File: config.mk
export PLATFORM = ihp-sg13g2
export DESIGN_NAME = display_arbiter_flat
export DESIGN_NICKNAME = d
export VERILOG_FILES = /design/src/rtl/display_arbiter_pkg.sv /design/src/rtl/display_arbiter_if.sv /design/src/rtl/display_arbiter_hold_timer.sv /design/src/rtl/display_arbiter.sv /design/src/flat_wrapper.sv
export SDC_FILE = /design/constraint.sdc
export NUM_CORES = 1
export LEC_CHECK = 0
export BUFFER_PORTS_ARGS = -buffer_cell sg13g2_buf_2
export CORE_MARGIN = 20
export CORE_UTILIZATION = 48
export DETAILED_ROUTE_END_ITERATION = 10
export PLACE_DENSITY = 0.8
export SYNTH_ARGS = -nofsm -noshare
export SYNTH_HDL_FRONTEND = slang
export SYNTH_SLANG_ARGS = --single-unit
File: constraint.sdc
create_clock -name clk -period 1.1 [get_ports clk]
set_input_delay 0.11 -clock clk [delete_from_list [all_inputs] [get_ports clk]]
set_output_delay 0.11 -clock clk [all_outputs]
set_load 0.05 [all_outputs]
File: src/rtl/display_arbiter_pkg.sv
// Shared display definitions: character codes, arbiter state encoding and
// the grant decode used by the display arbiter.
package display_arbiter_pkg;

    typedef enum logic [3:0] {
        CHAR_C     = 4'h2,
        CHAR_E     = 4'h5,
        CHAR_BLANK = 4'hF
    } char_e;

    localparam logic [1:0] ST_IDLE  = 2'd0;
    localparam logic [1:0] ST_OWN0  = 2'd1;
    localparam logic [1:0] ST_OWN1  = 2'd2;
    localparam logic [1:0] ST_BLANK = 2'd3;

    typedef enum logic [1:0] {
        IDLE  = ST_IDLE,
        OWN0  = ST_OWN0,
        OWN1  = ST_OWN1,
        BLANK = ST_BLANK
    } arb_state_e;

    localparam logic [15:0] BLANK_DIGITS = {4{CHAR_BLANK}};

    function automatic logic [1:0] grant_of(input arb_state_e s);
        case (s)
            OWN0:    return 2'b01;
            OWN1:    return 2'b10;
            default: return 2'b00;
        endcase
    endfunction

endpackage

File: src/rtl/display_arbiter_if.sv
// Bundle of request, source digit and display-side signals of the arbiter.
interface display_arbiter_if;
    logic [1:0]  req;
    logic [15:0] src0_bcd;
    logic [15:0] src1_bcd;
    logic [1:0]  grant;
    logic [3:0]  bcd3;
    logic [3:0]  bcd2;
    logic [3:0]  bcd1;
    logic [3:0]  bcd0;
    logic [1:0]  led;

    modport master (
        output req, src0_bcd, src1_bcd,
        input  grant, bcd3, bcd2, bcd1, bcd0, led
    );

    modport slave (
        input  req, src0_bcd, src1_bcd,
        output grant, bcd3, bcd2, bcd1, bcd0, led
    );
endinterface

File: src/rtl/display_arbiter_hold_timer.sv
// Saturating dwell counter: cleared by clr_i, counts while en_i, and flags
// done_o once it has reached CYCLES-1 (it then stays there).
module hold_timer #(
    parameter int unsigned CYCLES = 8
) (
    input  logic clk,
    input  logic rst,
    input  logic clr_i,
    input  logic en_i,
    output logic done_o
);
    localparam int unsigned W = $clog2(CYCLES + 1);
    localparam logic [W-1:0] LAST = W'(CYCLES - 1);

    logic [W-1:0] cnt_q;
    logic [W-1:0] cnt_d;

    always_comb begin
        cnt_d = cnt_q;
        if (clr_i) begin
            cnt_d = '0;
        end else if (en_i && (cnt_q != LAST)) begin
            cnt_d = cnt_q + 1'b1;
        end
    end

    always_ff @(posedge clk or posedge rst) begin
        if (rst) begin
            cnt_q <= '0;
        end else begin
            cnt_q <= cnt_d;
        end
    end

    assign done_o = (cnt_q == LAST);

endmodule

File: src/rtl/display_arbiter.sv
// Two-source round-robin owner of the 4-digit display with a minimum hold
// time per grant and one blank cycle between different owners.
module display_arbiter
    import display_arbiter_pkg::*;
#(
    parameter int unsigned HOLD_CYCLES = 8
) (
    input logic              clk,
    input logic              rst,
    display_arbiter_if.slave bus
);
    arb_state_e  state_q, state_d;
    logic        last_q, last_d;
    logic        target_q, target_d;
    logic        owning;
    logic        hold_done;
    logic [1:0]  grant_q;
    logic [15:0] digits_q;

    assign owning = (state_q == OWN0) || (state_q == OWN1);

    // Counter sits at zero whenever nobody owns, so entry into OWNx starts fresh.
    hold_timer #(.CYCLES(HOLD_CYCLES)) u_hold (
        .clk    (clk),
        .rst    (rst),
        .clr_i  (!owning),
        .en_i   (owning),
        .done_o (hold_done)
    );

    always_ff @(posedge clk or posedge rst) begin
        if (rst) begin
            state_q  <= IDLE;
            last_q   <= 1'b1;
            target_q <= 1'b0;
        end else begin
            state_q  <= state_d;
            last_q   <= last_d;
            target_q <= target_d;
        end
    end

    always_comb begin
        state_d  = state_q;
        last_d   = last_q;
        target_d = target_q;
        case (state_q)
            IDLE: begin
                if (bus.req == 2'b11) begin
                    state_d = last_q ? OWN0 : OWN1;
                end else if (bus.req[0]) begin
                    state_d = OWN0;
                end else if (bus.req[1]) begin
                    state_d = OWN1;
                end
            end
            OWN0: begin
                if (hold_done) begin
                    if (bus.req[1]) begin
                        state_d  = BLANK;
                        target_d = 1'b1;
                        last_d   = 1'b0;
                    end else if (!bus.req[0]) begin
                        state_d = IDLE;
                        last_d  = 1'b0;
                    end
                end
            end
            OWN1: begin
                if (hold_done) begin
                    if (bus.req[0]) begin
                        state_d  = BLANK;
                        target_d = 1'b0;
                        last_d   = 1'b1;
                    end else if (!bus.req[1]) begin
                        state_d = IDLE;
                        last_d  = 1'b1;
                    end
                end
            end
            default: begin
                if (bus.req[target_q]) begin
                    state_d = target_q ? OWN1 : OWN0;
                end else if (bus.req[~target_q]) begin
                    state_d = target_q ? OWN0 : OWN1;
                end else begin
                    state_d = IDLE;
                end
            end
        endcase
    end

    // Digits are a one-stage pipeline of the current owner's inputs, so they
    // trail grant by one cycle; grant itself is registered from the next state.
    always_ff @(posedge clk or posedge rst) begin
        if (rst) begin
            grant_q  <= 2'b00;
            digits_q <= BLANK_DIGITS;
        end else begin
            grant_q <= grant_of(state_d);
            case (state_q)
                OWN0:    digits_q <= bus.src0_bcd;
                OWN1:    digits_q <= bus.src1_bcd;
                default: digits_q <= BLANK_DIGITS;
            endcase
        end
    end

    assign bus.grant = grant_q;
    assign bus.led   = grant_q;
    assign bus.bcd3  = digits_q[15:12];
    assign bus.bcd2  = digits_q[11:8];
    assign bus.bcd1  = digits_q[7:4];
    assign bus.bcd0  = digits_q[3:0];

endmodule

File: src/flat_wrapper.sv
// flat-port wrapper written by rule: the top's interface ports become plain ports
module display_arbiter_flat import display_arbiter_pkg::*;
#(
    parameter int unsigned HOLD_CYCLES = 8
)
  (clk, rst, bus_req, bus_src0_bcd, bus_src1_bcd, bus_grant, bus_bcd3, bus_bcd2, bus_bcd1, bus_bcd0, bus_led);
  display_arbiter_if bus_i ();
  input logic clk;
  input logic rst;
  input wire logic [$bits(bus_i.req)-1:0] bus_req;
  input wire logic [$bits(bus_i.src0_bcd)-1:0] bus_src0_bcd;
  input wire logic [$bits(bus_i.src1_bcd)-1:0] bus_src1_bcd;
  output wire logic [$bits(bus_i.grant)-1:0] bus_grant;
  output wire logic [$bits(bus_i.bcd3)-1:0] bus_bcd3;
  output wire logic [$bits(bus_i.bcd2)-1:0] bus_bcd2;
  output wire logic [$bits(bus_i.bcd1)-1:0] bus_bcd1;
  output wire logic [$bits(bus_i.bcd0)-1:0] bus_bcd0;
  output wire logic [$bits(bus_i.led)-1:0] bus_led;
  assign bus_i.req = bus_req;
  assign bus_i.src0_bcd = bus_src0_bcd;
  assign bus_i.src1_bcd = bus_src1_bcd;
  assign bus_grant = bus_i.grant;
  assign bus_bcd3 = bus_i.bcd3;
  assign bus_bcd2 = bus_i.bcd2;
  assign bus_bcd1 = bus_i.bcd1;
  assign bus_bcd0 = bus_i.bcd0;
  assign bus_led = bus_i.led;
  display_arbiter #(.HOLD_CYCLES(HOLD_CYCLES)) u_core (.clk(clk), .rst(rst), .bus(bus_i));
endmodule
[Word level (Yosys, flattened, before mapping)]
Cells that the tools add are included.
Storage, ports and cells
  input port bits: 36
  output and inout bits: 20
  bits in registers: 26
Cells by class
  order comparisons: 2
  bitwise gates (word level): 1
  muxes and demuxes: 35
  reductions and logical operators: 6
  equal/unequal tests: 14
  $add $sub $neg: 1
Operators by type and width (count)
  16-bit case mux with 2 select lines: 1
  2-bit 2-to-1 mux: 14
  1-bit 2-to-1 mux: 14
  5-bit AND reduction: 2
  4-bit 2-to-1 mux: 2
  2-bit == test, second input constant: 3
  2-bit != test, second input constant: 3
  3-bit != test, second input constant: 2
  2-bit case mux with 3 select lines: 1
  4-bit by 1-bit adder with 4-bit output, second input constant: 1
  2-bit by 1-bit == test with 1-bit output, second input constant: 2
  4-bit by 3-bit == test with 1-bit output, second input constant: 1
  1-bit by 2-bit < comparator with 1-bit output, second input constant: 2
  2-bit by 1-bit != test with 1-bit output, second input constant: 2
  4-bit by 3-bit != test with 1-bit output, second input constant: 1
  1-bit case mux with 2 select lines: 2
  2-bit case mux with 2 select lines: 1
  2-bit logical NOT: 1
  2-bit nonzero test: 1
  1-bit logical AND: 1
  1-bit logical OR: 1
  1-bit NOT: 1

[Longest topological paths before layout]
Gate-level depths: netlist of the first run.
  depth in word-level cells: 8
  gate-level depth with buffers: 6
  mapped depth without buffers: 4

[By module]
A second synthesis of the first run with hierarchy kept.
Second synthesis, totals
  cell total of the unflattened synthesis: 134
  area, all modules: 2186.4 um2
Modules (own cells, without submodules)
  display_arbiter: seq. area each 1077.8 um2, times used 1, cells an instance 111, area an instance 1821.7 um2
  hold_timer: seq. area each 196.0 um2, times used 1, cells an instance 23, area an instance 364.7 um2

[Worst setup path after synthesis of the first run]
No wires, ideal clock.
  path kind: register to register
  from: register u_core.u_hold.cnt_q[0]
  to: register u_core.grant_q[0], in the netlist u_core.bus.grant[0]
  data required time: 0.982 ns
  path slack: 0.259 ns
  setup time: 0.118 ns
  cell stages (with the launch flop): 6
  buffers on the path: 1
  arrival time: 0.724 ns
  cells stage by stage: dfrbpq_1 -> and2_1 -> buf_2 -> and4_1 -> a22oi_1 -> and3_1
On the way
  cells in the longest elaborated chain, start to end: 5
  elaborated cells between the ends (all ways): 7
Ends and longest elaborated chain
  start: declaration: RTL line display_arbiter_hold_timer.sv:15  | logic [W-1:0] cnt_q;
  start signal: assignment: RTL line display_arbiter_hold_timer.sv:31  | cnt_q <= cnt_d;
  4-bit by 3-bit == test with 1-bit output *: RTL line display_arbiter_hold_timer.sv:35  | assign done_o = (cnt_q == LAST);
  2-bit 2-to-1 mux (on tied branches): RTL line display_arbiter.sv:70, display_arbiter.sv:58
  2-bit case mux with 3 select lines *: RTL line display_arbiter.sv:47  | case (state_q)
  2-bit == test / 2-bit by 1-bit == test with 1-bit output (equally long branches): RTL line display_arbiter_pkg.sv:26  | case (s)
  2-bit case mux with 2 select lines *: RTL line display_arbiter_pkg.sv:26
  end signal: assignment: RTL line display_arbiter.sv:100  | grant_q <= grant_of(state_d);
  end: declaration: RTL line display_arbiter.sv:17  | logic [1:0] grant_q;
Mark *: on every way between the ends. The rest lies on a longest branch, timed or not.
A chain may end at the register's enable or synchronous reset.

[Final worst setup path of the first run]
  from: register u_core.state_q[1]
  to: register u_core.digits_q[1]
On the way
  cells in the longest elaborated chain, start to end: 2
  elaborated cells between the ends (all ways): 3
Ends and longest elaborated chain
  start: declaration: RTL line display_arbiter.sv:12  | arb_state_e state_q, state_d;
  start signal: assignment: RTL line display_arbiter.sv:37  | state_q <= state_d;
  2-bit == test / 2-bit by 1-bit == test with 1-bit output (equally long branches): RTL line display_arbiter.sv:101  | case (state_q)
  16-bit case mux with 2 select lines *: RTL line display_arbiter.sv:101
  end signal: assignment: RTL line display_arbiter.sv:102  | OWN0: digits_q <= bus.src0_bcd;
  end signal: assignment: RTL line display_arbiter.sv:103  | OWN1: digits_q <= bus.src1_bcd;
  end: declaration: RTL line display_arbiter.sv:18  | logic [15:0] digits_q;
Marks and branches as above.

==> flow_metrics.py, run 1 <==
metrics = {
    "status": {
        "status": "finished clean",
    },
    "global_routing": {
        "grt_overflow": 0,
        "gr-usage-all-layers_pct": 5.55,
        "grt_max_degree": 9,
        "first_global_vias": 1097,
        "grt_pass1_wl_um": 7090,
        "antenna_found_initial": 0,
    },
    "timing": {
        "skew_ps": 3.82,
        "tns_ps": 0,
        "hold_viol": 0,
        "post-route-period-util_pct": 87.6,
        "fin_ws_ps": 136,
        "setup_violations": 0,
        "rsz0062_at_grt": "false",
        "drv_fanout": 0,
        "fin_crit_ps": 964,
        "max_freq_ghz": 1.04,
        "slew_violations": 0,
        "max_slew.worst_pin.slew_ps": 243,
        "slew_headroom_pct": 90.3,
    },
    "critical_path": {
        "timing.rr.end": "u_core.digits_q[1]$_DFF_PP1_",
        "start_kind": "register",
        "critical_path.top_delay_family": "buffers and inverters",
        "end_kind": "register",
        "crit_required_ps": 1180,
        "path_common_cell": "buf_1",
        "reg2reg_slack_ps": 140,
        "crit_cells": 4,
        "crit_path_start": "u_core.state_q[1]$_DFF_PP0_",
        "cp_num_buf_inv": 2,
        "reg2regPathDepth": 4,
        "timing.rr.start": "u_core.state_q[1]$_DFF_PP0_",
        "slowest_delay_ps": 270,
        "crit_fanout": 8,
        "critPathArrivalTime_ps": 1040,
        "slowest_stage": "dfrbpq_1",
        "critPathKind": "register to register",
        "crit_chain": "nand2b_2 -> buf_1 -> buf_1 -> o21ai_1",
    },
    "die": {
        "rows": 17,
        "taps": 0,
        "die_area_um2": 11700,
        "core_um2": 4350,
        "die_y_um": 108,
        "start_util_pct": 51.1,
        "ios": 56,
        "dieWidth_um": 108,
    },
    "power": {
        "finalPower_mw": 3.58,
        "p_leak_nw": 116,
        "power.density_nw_per_um2": 1290,
        "ir_drop_mv": 27.6,
    },
    "placement": {
        "place_congestion": 0.557,
        "numPortBuffers": 55,
        "hpwl_um": 3840,
        "pre_cts_slack_ps": 107,
    },
    "route": {
        "num_vias": 1106,
        "via_per_inst": 5.59,
        "dr.pass1.iters": 4,
        "metal3_wirelength_um": 1700,
        "drc": 0,
        "final_antenna_net_count": 0,
        "drt_wl_total_um": 4590,
        "drt_iter0_markers": 42,
        "wl_per_cell_um": 23.2,
        "dr_wl_metal4_um": 178,
        "metal2_length_um": 2710,
    },
    "final_layout": {
        "fin_nets": 234,
        "area_growth_pct": 25.2,
        "post_route_cells_drive_above_1_share_pct": 33.8,
        "final_cell_mix": "60 x buf_2, 26 x dfrbpq_1, 21 x inv_1, 21 x o21ai_1, 17 x nand2b_1",
        "final_common_cell": "buf_2",
        "fin_util_pct": 64.0,
        "antenna_cells": 0,
    },
    "yosys": {
        "synth_cell_types": 26,
        "synth-seq-cells": 26,
        "yosysSeqAreaShare_pct": 57.3,
        "syn_nets": 166,
        "syn_area_per_cell_um2": 17.1,
        "syn_area_um2": 2220,
        "netlist_instances": 130,
        "yosysWarnings": 1,
    },
    "clock_tree": {
        "cts_buffers": 5,
        "cts_tree": "done",
        "cts_sinks": 26,
        "clk_pin_slew_ps": 70,
        "clk_path_buf_depth": 2,
        "htree_levels": 2,
        "insertion_delay_ps": 200,
        "post_cts_resized": 0,
        "cts-root-buf": "buf_2",
    },
    "min_path": {
        "min_path_type": "input port to register",
        "hold_start": "bus_src1_bcd[15]",
        "hold_end": "u_core.digits_q[15]$_DFF_PP1_",
        "holdPathStages": 2,
    },
    "job": {
        "maxCapViolations": 0,
    },
}
[state kept, by name, summed over array words and instances (netlist names)]
name	count
u_core.digits_q	16
u_core.u_hold.cnt_q	4
u_core.bus.grant	2
u_core.state_q	2
u_core.last_q	1
u_core.target_q	1
[cell families after synthesis]
logic type      synth area share [%]
compound gates                  13.3
buf+inv                         8.65
flops                           57.3
simple gates                    20.8
[layer usage]
metal	part of all wire (%)	GRT usage [%]	vias to the layer above
Metal5	0	0	-
Metal4	3.9	0	0
Metal3	37	7.26	25
Metal2	59	16.2	506
Metal1	-	-	575
[Yosys cell counts]
cell type  count  area, um^2
and3_1         1        12.7
and4_1         1        14.5
nand3b_1       2        25.4
o21ai_1       21         191
or2_1          1        9.07
a21oi_2        1        14.5
a21oi_1        6        54.4
and2_1         2        18.1
nor4_1         1        10.9
nand2_2        1        10.9
nand2b_1      17         154
nand3_1        2        18.1
nor2b_2        2        25.4
nand2_1        4        29.0
buf_1          2        14.5
inv_1         19         103
nand2b_2       2        29.0
a22oi_1        2        21.7
nor3_1         3        27.2
dfrbpq_1      26        1270
nor2b_1        3        27.2
nor2_1         4        29.0
a221oi_1       1        14.5
buf_2          3        27.2
buf_8          2        47.2
nor4_2         1        21.8
[repair_timing]
item / 4_1_cts / 5_1_grt
setup buffers: 0 / 5
hold buffers: 0 / 0
endpoints found under the setup margin: 0 / 4
endpoints found under the hold margin: 0 / 0
[worst max path at each step]
stage / end / slack [ps]
after global routing: u_core.digits_q[9]$_DFF_PP1_ / 30
after global placement: u_core.digits_q[2]$_DFF_PP1_ / 190
final: u_core.digits_q[1]$_DFF_PP1_ / 140
after floorplan: u_core.bus.grant[0]$_DFF_PP0_ / 260
after detailed placement: u_core.digits_q[14]$_DFF_PP1_ / 110
after CTS: u_core.digits_q[14]$_DFF_PP1_ / 90
[worst reg2reg max path, delay by kind of cell, from the launching register on]
family	cells	stage delay [ps]
AOI/OAI and AO/OA	1	120
buffers and inverters	2	320
DFF	1	270
and+or+nand+nor	1	130
[through the flow]
stage	area (um^2)	hold WS, ps	instances
5_1_grt	2790	18.1	198
3_5_place_dp	2690	255	186
2_1_floorplan	2220	191	130
6_report	2790	39.2	198
3_3_place_gp	2690	252	186
4_1_cts	2750	30.1	193
[power breakdown]
group          internal, mW  total (mW)  switching [mW]
Clock                0.0968       0.281           0.184
Combinational         0.450        1.44           0.985
Sequential             1.77        1.87          0.0926
Total                  2.32        3.58            1.26
[final cells by class]
cell class / instances / area (um^2)
Clock buffer: 5 / 45.4
Clock inverter: 2 / 10.9
Fill cell: 208 / 1560
Inverter: 19 / 103
Multi-Input combinational cell: 78 / 758
Sequential cell: 26 / 1270
Timing Repair Buffer: 68 / 593
No activity file was read; power rests on OpenSTA's default activity.
==> inputs of run 2 (changes only) <==
--- a/config.mk
+++ b/config.mk
@@ -9,7 +9,9 @@
 export CORE_MARGIN = 20
 export CORE_UTILIZATION = 48
 export DETAILED_ROUTE_END_ITERATION = 10
+export HOLD_SLACK_MARGIN = 0.08
 export PLACE_DENSITY = 0.8
+export RECOVER_POWER = 100
 export SYNTH_ARGS = -nofsm -noshare
 export SYNTH_HDL_FRONTEND = slang
 export SYNTH_SLANG_ARGS = --single-unit
==> run 2 against run 1 <==
Clock skew rose by 1.5 ps; maximum frequency decreased by 5.9%; routed wire length grew 16%; worst hold slack gained 51 ps; die area unchanged; flip-flop and latch count is the same; total power increased by 0.39%; largest cell class unchanged; largest power group unchanged.
==> flow_metrics.py, run 2 (synthesis results as in run 1) <==
metrics = {
    "die": {
        "core_um2": 4350,
        "dieWidth_um": 108,
        "die_area_um2": 11700,
        "rows": 17,
        "die_y_um": 108,
        "start_util_pct": 51.1,
        "taps": 0,
        "ios": 56,
    },
    "route": {
        "via_per_inst": 5.49,
        "metal3_wirelength_um": 1790,
        "drt_iter0_markers": 70,
        "drc": 0,
        "wl_per_cell_um": 23.9,
        "dr_wl_metal4_um": 444,
        "dr.pass1.iters": 4,
        "drt_wl_total_um": 5310,
        "num_vias": 1219,
        "final_antenna_net_count": 0,
        "metal2_length_um": 3070,
    },
    "final_layout": {
        "largest_reg_flops": 16,
        "reg_top3": "u_core.digits_q x16, u_core.u_hold.cnt_q x4",
        "final_common_cell": "buf_2",
        "regMostFlops": "u_core.digits_q",
        "post_route_cells_drive_above_1_share_pct": 20.7,
        "final_cell_mix": "40 x buf_2, 35 x buf_1, 26 x dfrbpq_1, 22 x dlygate4sd3_1",
        "area_growth_pct": 39.9,
        "antenna_cells": 0,
        "fin_nets": 258,
        "fin_util_pct": 71.5,
    },
    "clock_tree": {
        "clk_path_buf_depth": 2,
        "htree_levels": 2,
        "cts_sinks": 26,
        "cts-root-buf": "buf_2",
        "clk_pin_slew_ps": 70,
        "cts_tree": "done",
        "insertion_delay_ps": 210,
        "cts_buffers": 5,
    },
    "timing": {
        "fin_crit_ps": 1020,
        "max_freq_ghz": 0.976,
        "slew_headroom_pct": 90.7,
        "hold_viol": 0,
        "drv_fanout": 0,
        "setup_violations": 0,
        "max_slew.worst_pin.slew_ps": 234,
        "skew_ps": 5.37,
        "rsz0062_at_grt": "false",
        "tns_ps": 0,
        "post-route-period-util_pct": 93.1,
        "slew_violations": 0,
    },
    "power": {
        "power.density_nw_per_um2": 1160,
        "ir_drop_mv": 11.6,
        "p_leak_nw": 101,
    },
    "global_routing": {
        "globalRoute.busiestLayer": "Metal2",
        "grt_use_metal4_pct": 0.448,
        "use_metal3_pct": 7.47,
        "grt_use_metal2_pct": 18.3,
        "grt_overflow": 0,
        "grt_max_degree": 9,
        "grt_pass1_wl_um": 7880,
        "gr-usage-all-layers_pct": 6.15,
        "first_global_vias": 1179,
        "antenna_found_initial": 0,
    },
    "critical_path": {
        "critPathArrivalTime_ps": 1120,
        "crit_fanout": 7,
        "reg2regPathDepth": 3,
        "critPathKind": "register to register",
        "slowest_stage": "dlygate4sd3_1",
        "crit_required_ps": 1190,
        "start_kind": "register",
        "end_kind": "register",
        "slowest_delay_ps": 390,
        "crit_path_start": "u_core.state_q[1]$_DFF_PP0_",
        "timing.rr.start": "u_core.state_q[1]$_DFF_PP0_",
        "crit_chain": "nand2b_2 -> o21ai_1 -> dlygate4sd3_1",
        "reg2reg_slack_ps": 80,
    },
    "placement": {
        "hpwl_um": 3840,
        "numPortBuffers": 55,
        "place_congestion": 0.557,
    },
    "status": {
        "status": "finished clean",
    },
    "min_path": {
        "min_path_type": "input port to register",
        "holdPathStages": 3,
        "hold_start": "bus_src0_bcd[7]",
    },
    "job": {
        "maxCapViolations": 0,
    },
}
-- run 2: changes by cell type in the layout (fill, tap and decap cells not counted) --
cell / delta
buf_1: +22
dlygate4sd3_1: +22
buf_2: -20
nor4_1: +1
nor4_2: -1
-- run 2: what timing repair did --
action | CTS | global route
hold buffers | 19 | 3
endpoints found under the setup margin | 0 | 5
endpoints found under the hold margin | 16 | 3
resized for setup | 0 | 0
setup buffers | 0 | 7
-- run 2: per-stage QoR --
| step | instances | total power [mW] | hold slack [ps] | cell area [um^2] | worst slack (ps) |
|---|---|---|---|---|---|
| global placement | 186 | 3.26 | 252 | 2690 | 194 |
| finish | 222 | 3.60 | 90.0 | 3110 | 75.6 |
| floorplan | 130 | 2.97 | 191 | 2220 | 259 |
| detailed placement | 186 | 3.30 | 255 | 2690 | 107 |
| global route | 222 | 3.76 | 82.2 | 3110 | 8.32 |
| CTS | 212 | 3.62 | 80.4 | 3060 | 66.3 |
-- run 2: final cells by class --
class                      instances  area, um^2
inverter                          19         103
clock buffer                       5        45.4
timing repair buffer              92         931
fill                             198        1240
clock inverter                     2        10.9
sequential                        26        1270
multi-input combinational         78         748
-- run 2: per-layer routing --
layer | vias to the layer above | share of wire (%)
Metal3 | 50 | 34
Metal2 | 545 | 58
Metal1 | 624 | -
Metal5 | - | 0
Metal4 | 0 | 8.4
-- run 2: power breakdown --
group	switching [mW]	internal (mW)	total (mW)
logic	1.01	0.437	1.44
registers	0.0969	1.77	1.87
clock network	0.185	0.0968	0.282
total	1.29	2.31	3.60
-- run 2: worst paths after layout --
kind                                            endpoint
hold / removal              u_core.digits_q[7]$_DFF_PP1_
min in group asynchronous  u_core.digits_q[10]$_DFF_PP1_
max in group asynchronous  u_core.bus.grant[1]$_DFF_PP0_
hold reg to reg                u_core.last_q$_DFFE_PP1P_
setup reg to reg            u_core.digits_q[4]$_DFF_PP1_
setup / recovery            u_core.digits_q[4]$_DFF_PP1_
-- run 2: critical path: cells and delay by family (launching register included) --
kind,cells,cell delay [ps]
DFF,1,280
buffers and inverters,1,390
and+or+nand+nor,1,140
AOI/OAI and AO/OA,1,110
==> inputs of run 3 (changes only) <==
--- a/config.mk
+++ b/config.mk
@@ -12,6 +12,7 @@
 export HOLD_SLACK_MARGIN = 0.08
 export PLACE_DENSITY = 0.8
 export RECOVER_POWER = 100
+export REMOVE_ABC_BUFFERS = 1
 export SYNTH_ARGS = -nofsm -noshare
 export SYNTH_HDL_FRONTEND = slang
 export SYNTH_SLANG_ARGS = --single-unit
==> run 3 against run 2 <==
Global-route usage about the same; non-clock buffer count shrank 7; total power down 1.3%; cell area is 2.6% lower; worst hold slack better by 3.0 ps.
==> flow_metrics.py, run 3 (synthesis results as in run 1) <==
metrics = {
    "status": {
        "status": "finished clean",
    },
    "critical_path": {
        "critPathArrivalTime_ps": 1100,
        "slowest_delay_ps": 270,
        "critPathKind": "register to register",
        "slowest_stage": "dfrbpq_1",
        "crit_chain": "nand2b_1 -> buf_1 -> nor2b_1 -> a21oi_1 -> and2_1",
        "critical_path.top_delay_family": "simple AND/OR/NAND/NOR gates",
        "start_kind": "register",
        "crit_fanout": 7,
        "end_kind": "register",
        "crit_required_ps": 1190,
        "cp_num_buf_inv": 1,
    },
    "timing": {
        "setup_violations": 0,
        "fin_ws_ps": 89.5,
        "fin_crit_ps": 1010,
        "slew_violations": 0,
        "drv_fanout": 0,
        "hold_viol": 0,
        "skew_ps": 4.67,
        "rsz0062_at_grt": "false",
        "slew_headroom_pct": 90.4,
        "max_slew.worst_pin.slew_ps": 241,
        "hold_ws_ps": 93.1,
        "max_freq_ghz": 0.990,
        "post-route-period-util_pct": 91.9,
        "tns_ps": 0,
    },
    "die": {
        "die_area_um2": 11700,
        "rows": 17,
        "taps": 0,
        "core_um2": 4350,
        "die_y_um": 108,
        "dieWidth_um": 108,
        "start_util_pct": 51.1,
        "ios": 56,
    },
    "clock_tree": {
        "post_cts_resized": 0,
        "clk_pin_slew_ps": 80,
        "clk_path_buf_depth": 2,
        "htree_levels": 2,
        "cts_tree": "done",
        "cts_buffers": 5,
        "cts-root-buf": "buf_2",
        "cts_sinks": 26,
        "insertion_delay_ps": 190,
    },
    "final_layout": {
        "final_common_cell": "buf_2",
        "final_cell_mix": "41 x buf_2, 30 x buf_1, 26 x dfrbpq_1, 21 x inv_1, 21 x o21ai_1",
        "area_growth_pct": 36.3,
        "post_route_cells_drive_above_1_share_pct": 20.9,
        "fin_util_pct": 69.7,
        "regMostFlops": "u_core.digits_q",
        "largest_reg_flops": 16,
        "reg_top3": "u_core.digits_q x16, u_core.u_hold.cnt_q x4",
        "antenna_cells": 0,
        "fin_nets": 251,
    },
    "placement": {
        "pre_cts_slack_ps": 106,
        "hpwl_um": 3770,
        "numPortBuffers": 55,
        "place_congestion": 0.580,
    },
    "power": {
        "ir_drop_mv": 12.1,
        "p_clk_share_pct": 8.0,
        "power.density_nw_per_um2": 1170,
        "p_leak_nw": 103,
        "p_seq_share_pct": 52.6,
        "p_sw_share_pct": 36.1,
        "internal_power_mw": 2.27,
        "combPwrFrac_pct": 39.4,
        "p_sw_mw": 1.28,
    },
    "route": {
        "via_per_inst": 5.51,
        "drt_wl_total_um": 5080,
        "drt_iter0_markers": 61,
        "num_vias": 1185,
        "wl_per_cell_um": 23.6,
        "final_antenna_net_count": 0,
        "drc": 0,
        "dr.pass1.iters": 4,
    },
    "job": {
        "maxCapViolations": 0,
    },
    "global_routing": {
        "gr-usage-all-layers_pct": 6.14,
        "first_global_vias": 1129,
        "grt_overflow": 0,
        "grt_max_degree": 9,
        "grt_pass1_wl_um": 7950,
        "antenna_found_initial": 0,
    },
    "min_path": {
        "min_path_type": "input port to register",
    },
}
[run 3: path summary, 6_finish.rpt]
kind / startpoint / to / slack (ps) / cells past startpoint
min: bus_src0_bcd[6] / u_core.digits_q[6]$_DFF_PP1_ / 90 / 3
min reg2reg: u_core.last_q$_DFFE_PP1P_ / u_core.last_q$_DFFE_PP1P_ / 330 / 2
max in group asynchronous: rst / u_core.u_hold.cnt_q[2]$_DFFE_PP0P_ / 370 / 4
max: u_core.state_q[1]$_DFF_PP0_ / u_core.u_hold.cnt_q[3]$_DFFE_PP0P_ / 90 / 5
max reg2reg: u_core.state_q[1]$_DFF_PP0_ / u_core.u_hold.cnt_q[3]$_DFFE_PP0P_ / 90 / 5
min in group asynchronous: rst / u_core.digits_q[3]$_DFF_PP1_ / 270 / 2
[run 3: layout make-up]
type | instances | area (um^2)
Timing Repair Buffer | 85 | 855
Sequential cell | 26 | 1270
Clock buffer | 5 | 45.4
Clock inverter | 2 | 10.9
Fill cell | 211 | 1320
Multi-Input combinational cell | 78 | 744
Inverter | 19 | 103
[run 3: through the flow]
step	power (mW)	std cells	instance area (um^2)
after CTS	3.63	211	3060
after detailed placement	3.32	186	2710
after global routing	3.71	215	3030
after global placement	3.29	186	2710
after floorplan	2.86	123	2140
final	3.55	215	3030
[run 3: power by group through the flow]
stage | Sequential [mW] | Combinational (mW) | Clock, mW
6_report | 1.87 | 1.40 | 0.282
5_1_grt | 1.89 | 1.51 | 0.322
4_1_cts | 1.87 | 1.46 | 0.294
3_5_place_dp | 1.90 | 1.42 | 0
3_3_place_gp | 1.90 | 1.39 | 0
2_1_floorplan | 2.00 | 0.860 | 0
[run 3: timing repair]
item / CTS / global route
setup buffers: 0 / 3
hold endpoints to repair: 16 / 1
hold buffers: 18 / 1
setup endpoints to repair: 0 / 2
[run 3: per-layer routing]
metal | wire (um) | track usage (%) | share of wire [%] | up-vias
Metal1 | - | - | - | 608
Metal2 | 2960 | 16.9 | 58 | 556
Metal3 | 2000 | 8.79 | 39 | 21
Metal4 | 124 | 0 | 2.4 | 0
Metal5 | 0 | 0 | 0 | -
[run 3: worst min-delay path: stages]
cell and delay [ps]:
buf_2 50, nand2b_1 60, o21ai_1 40
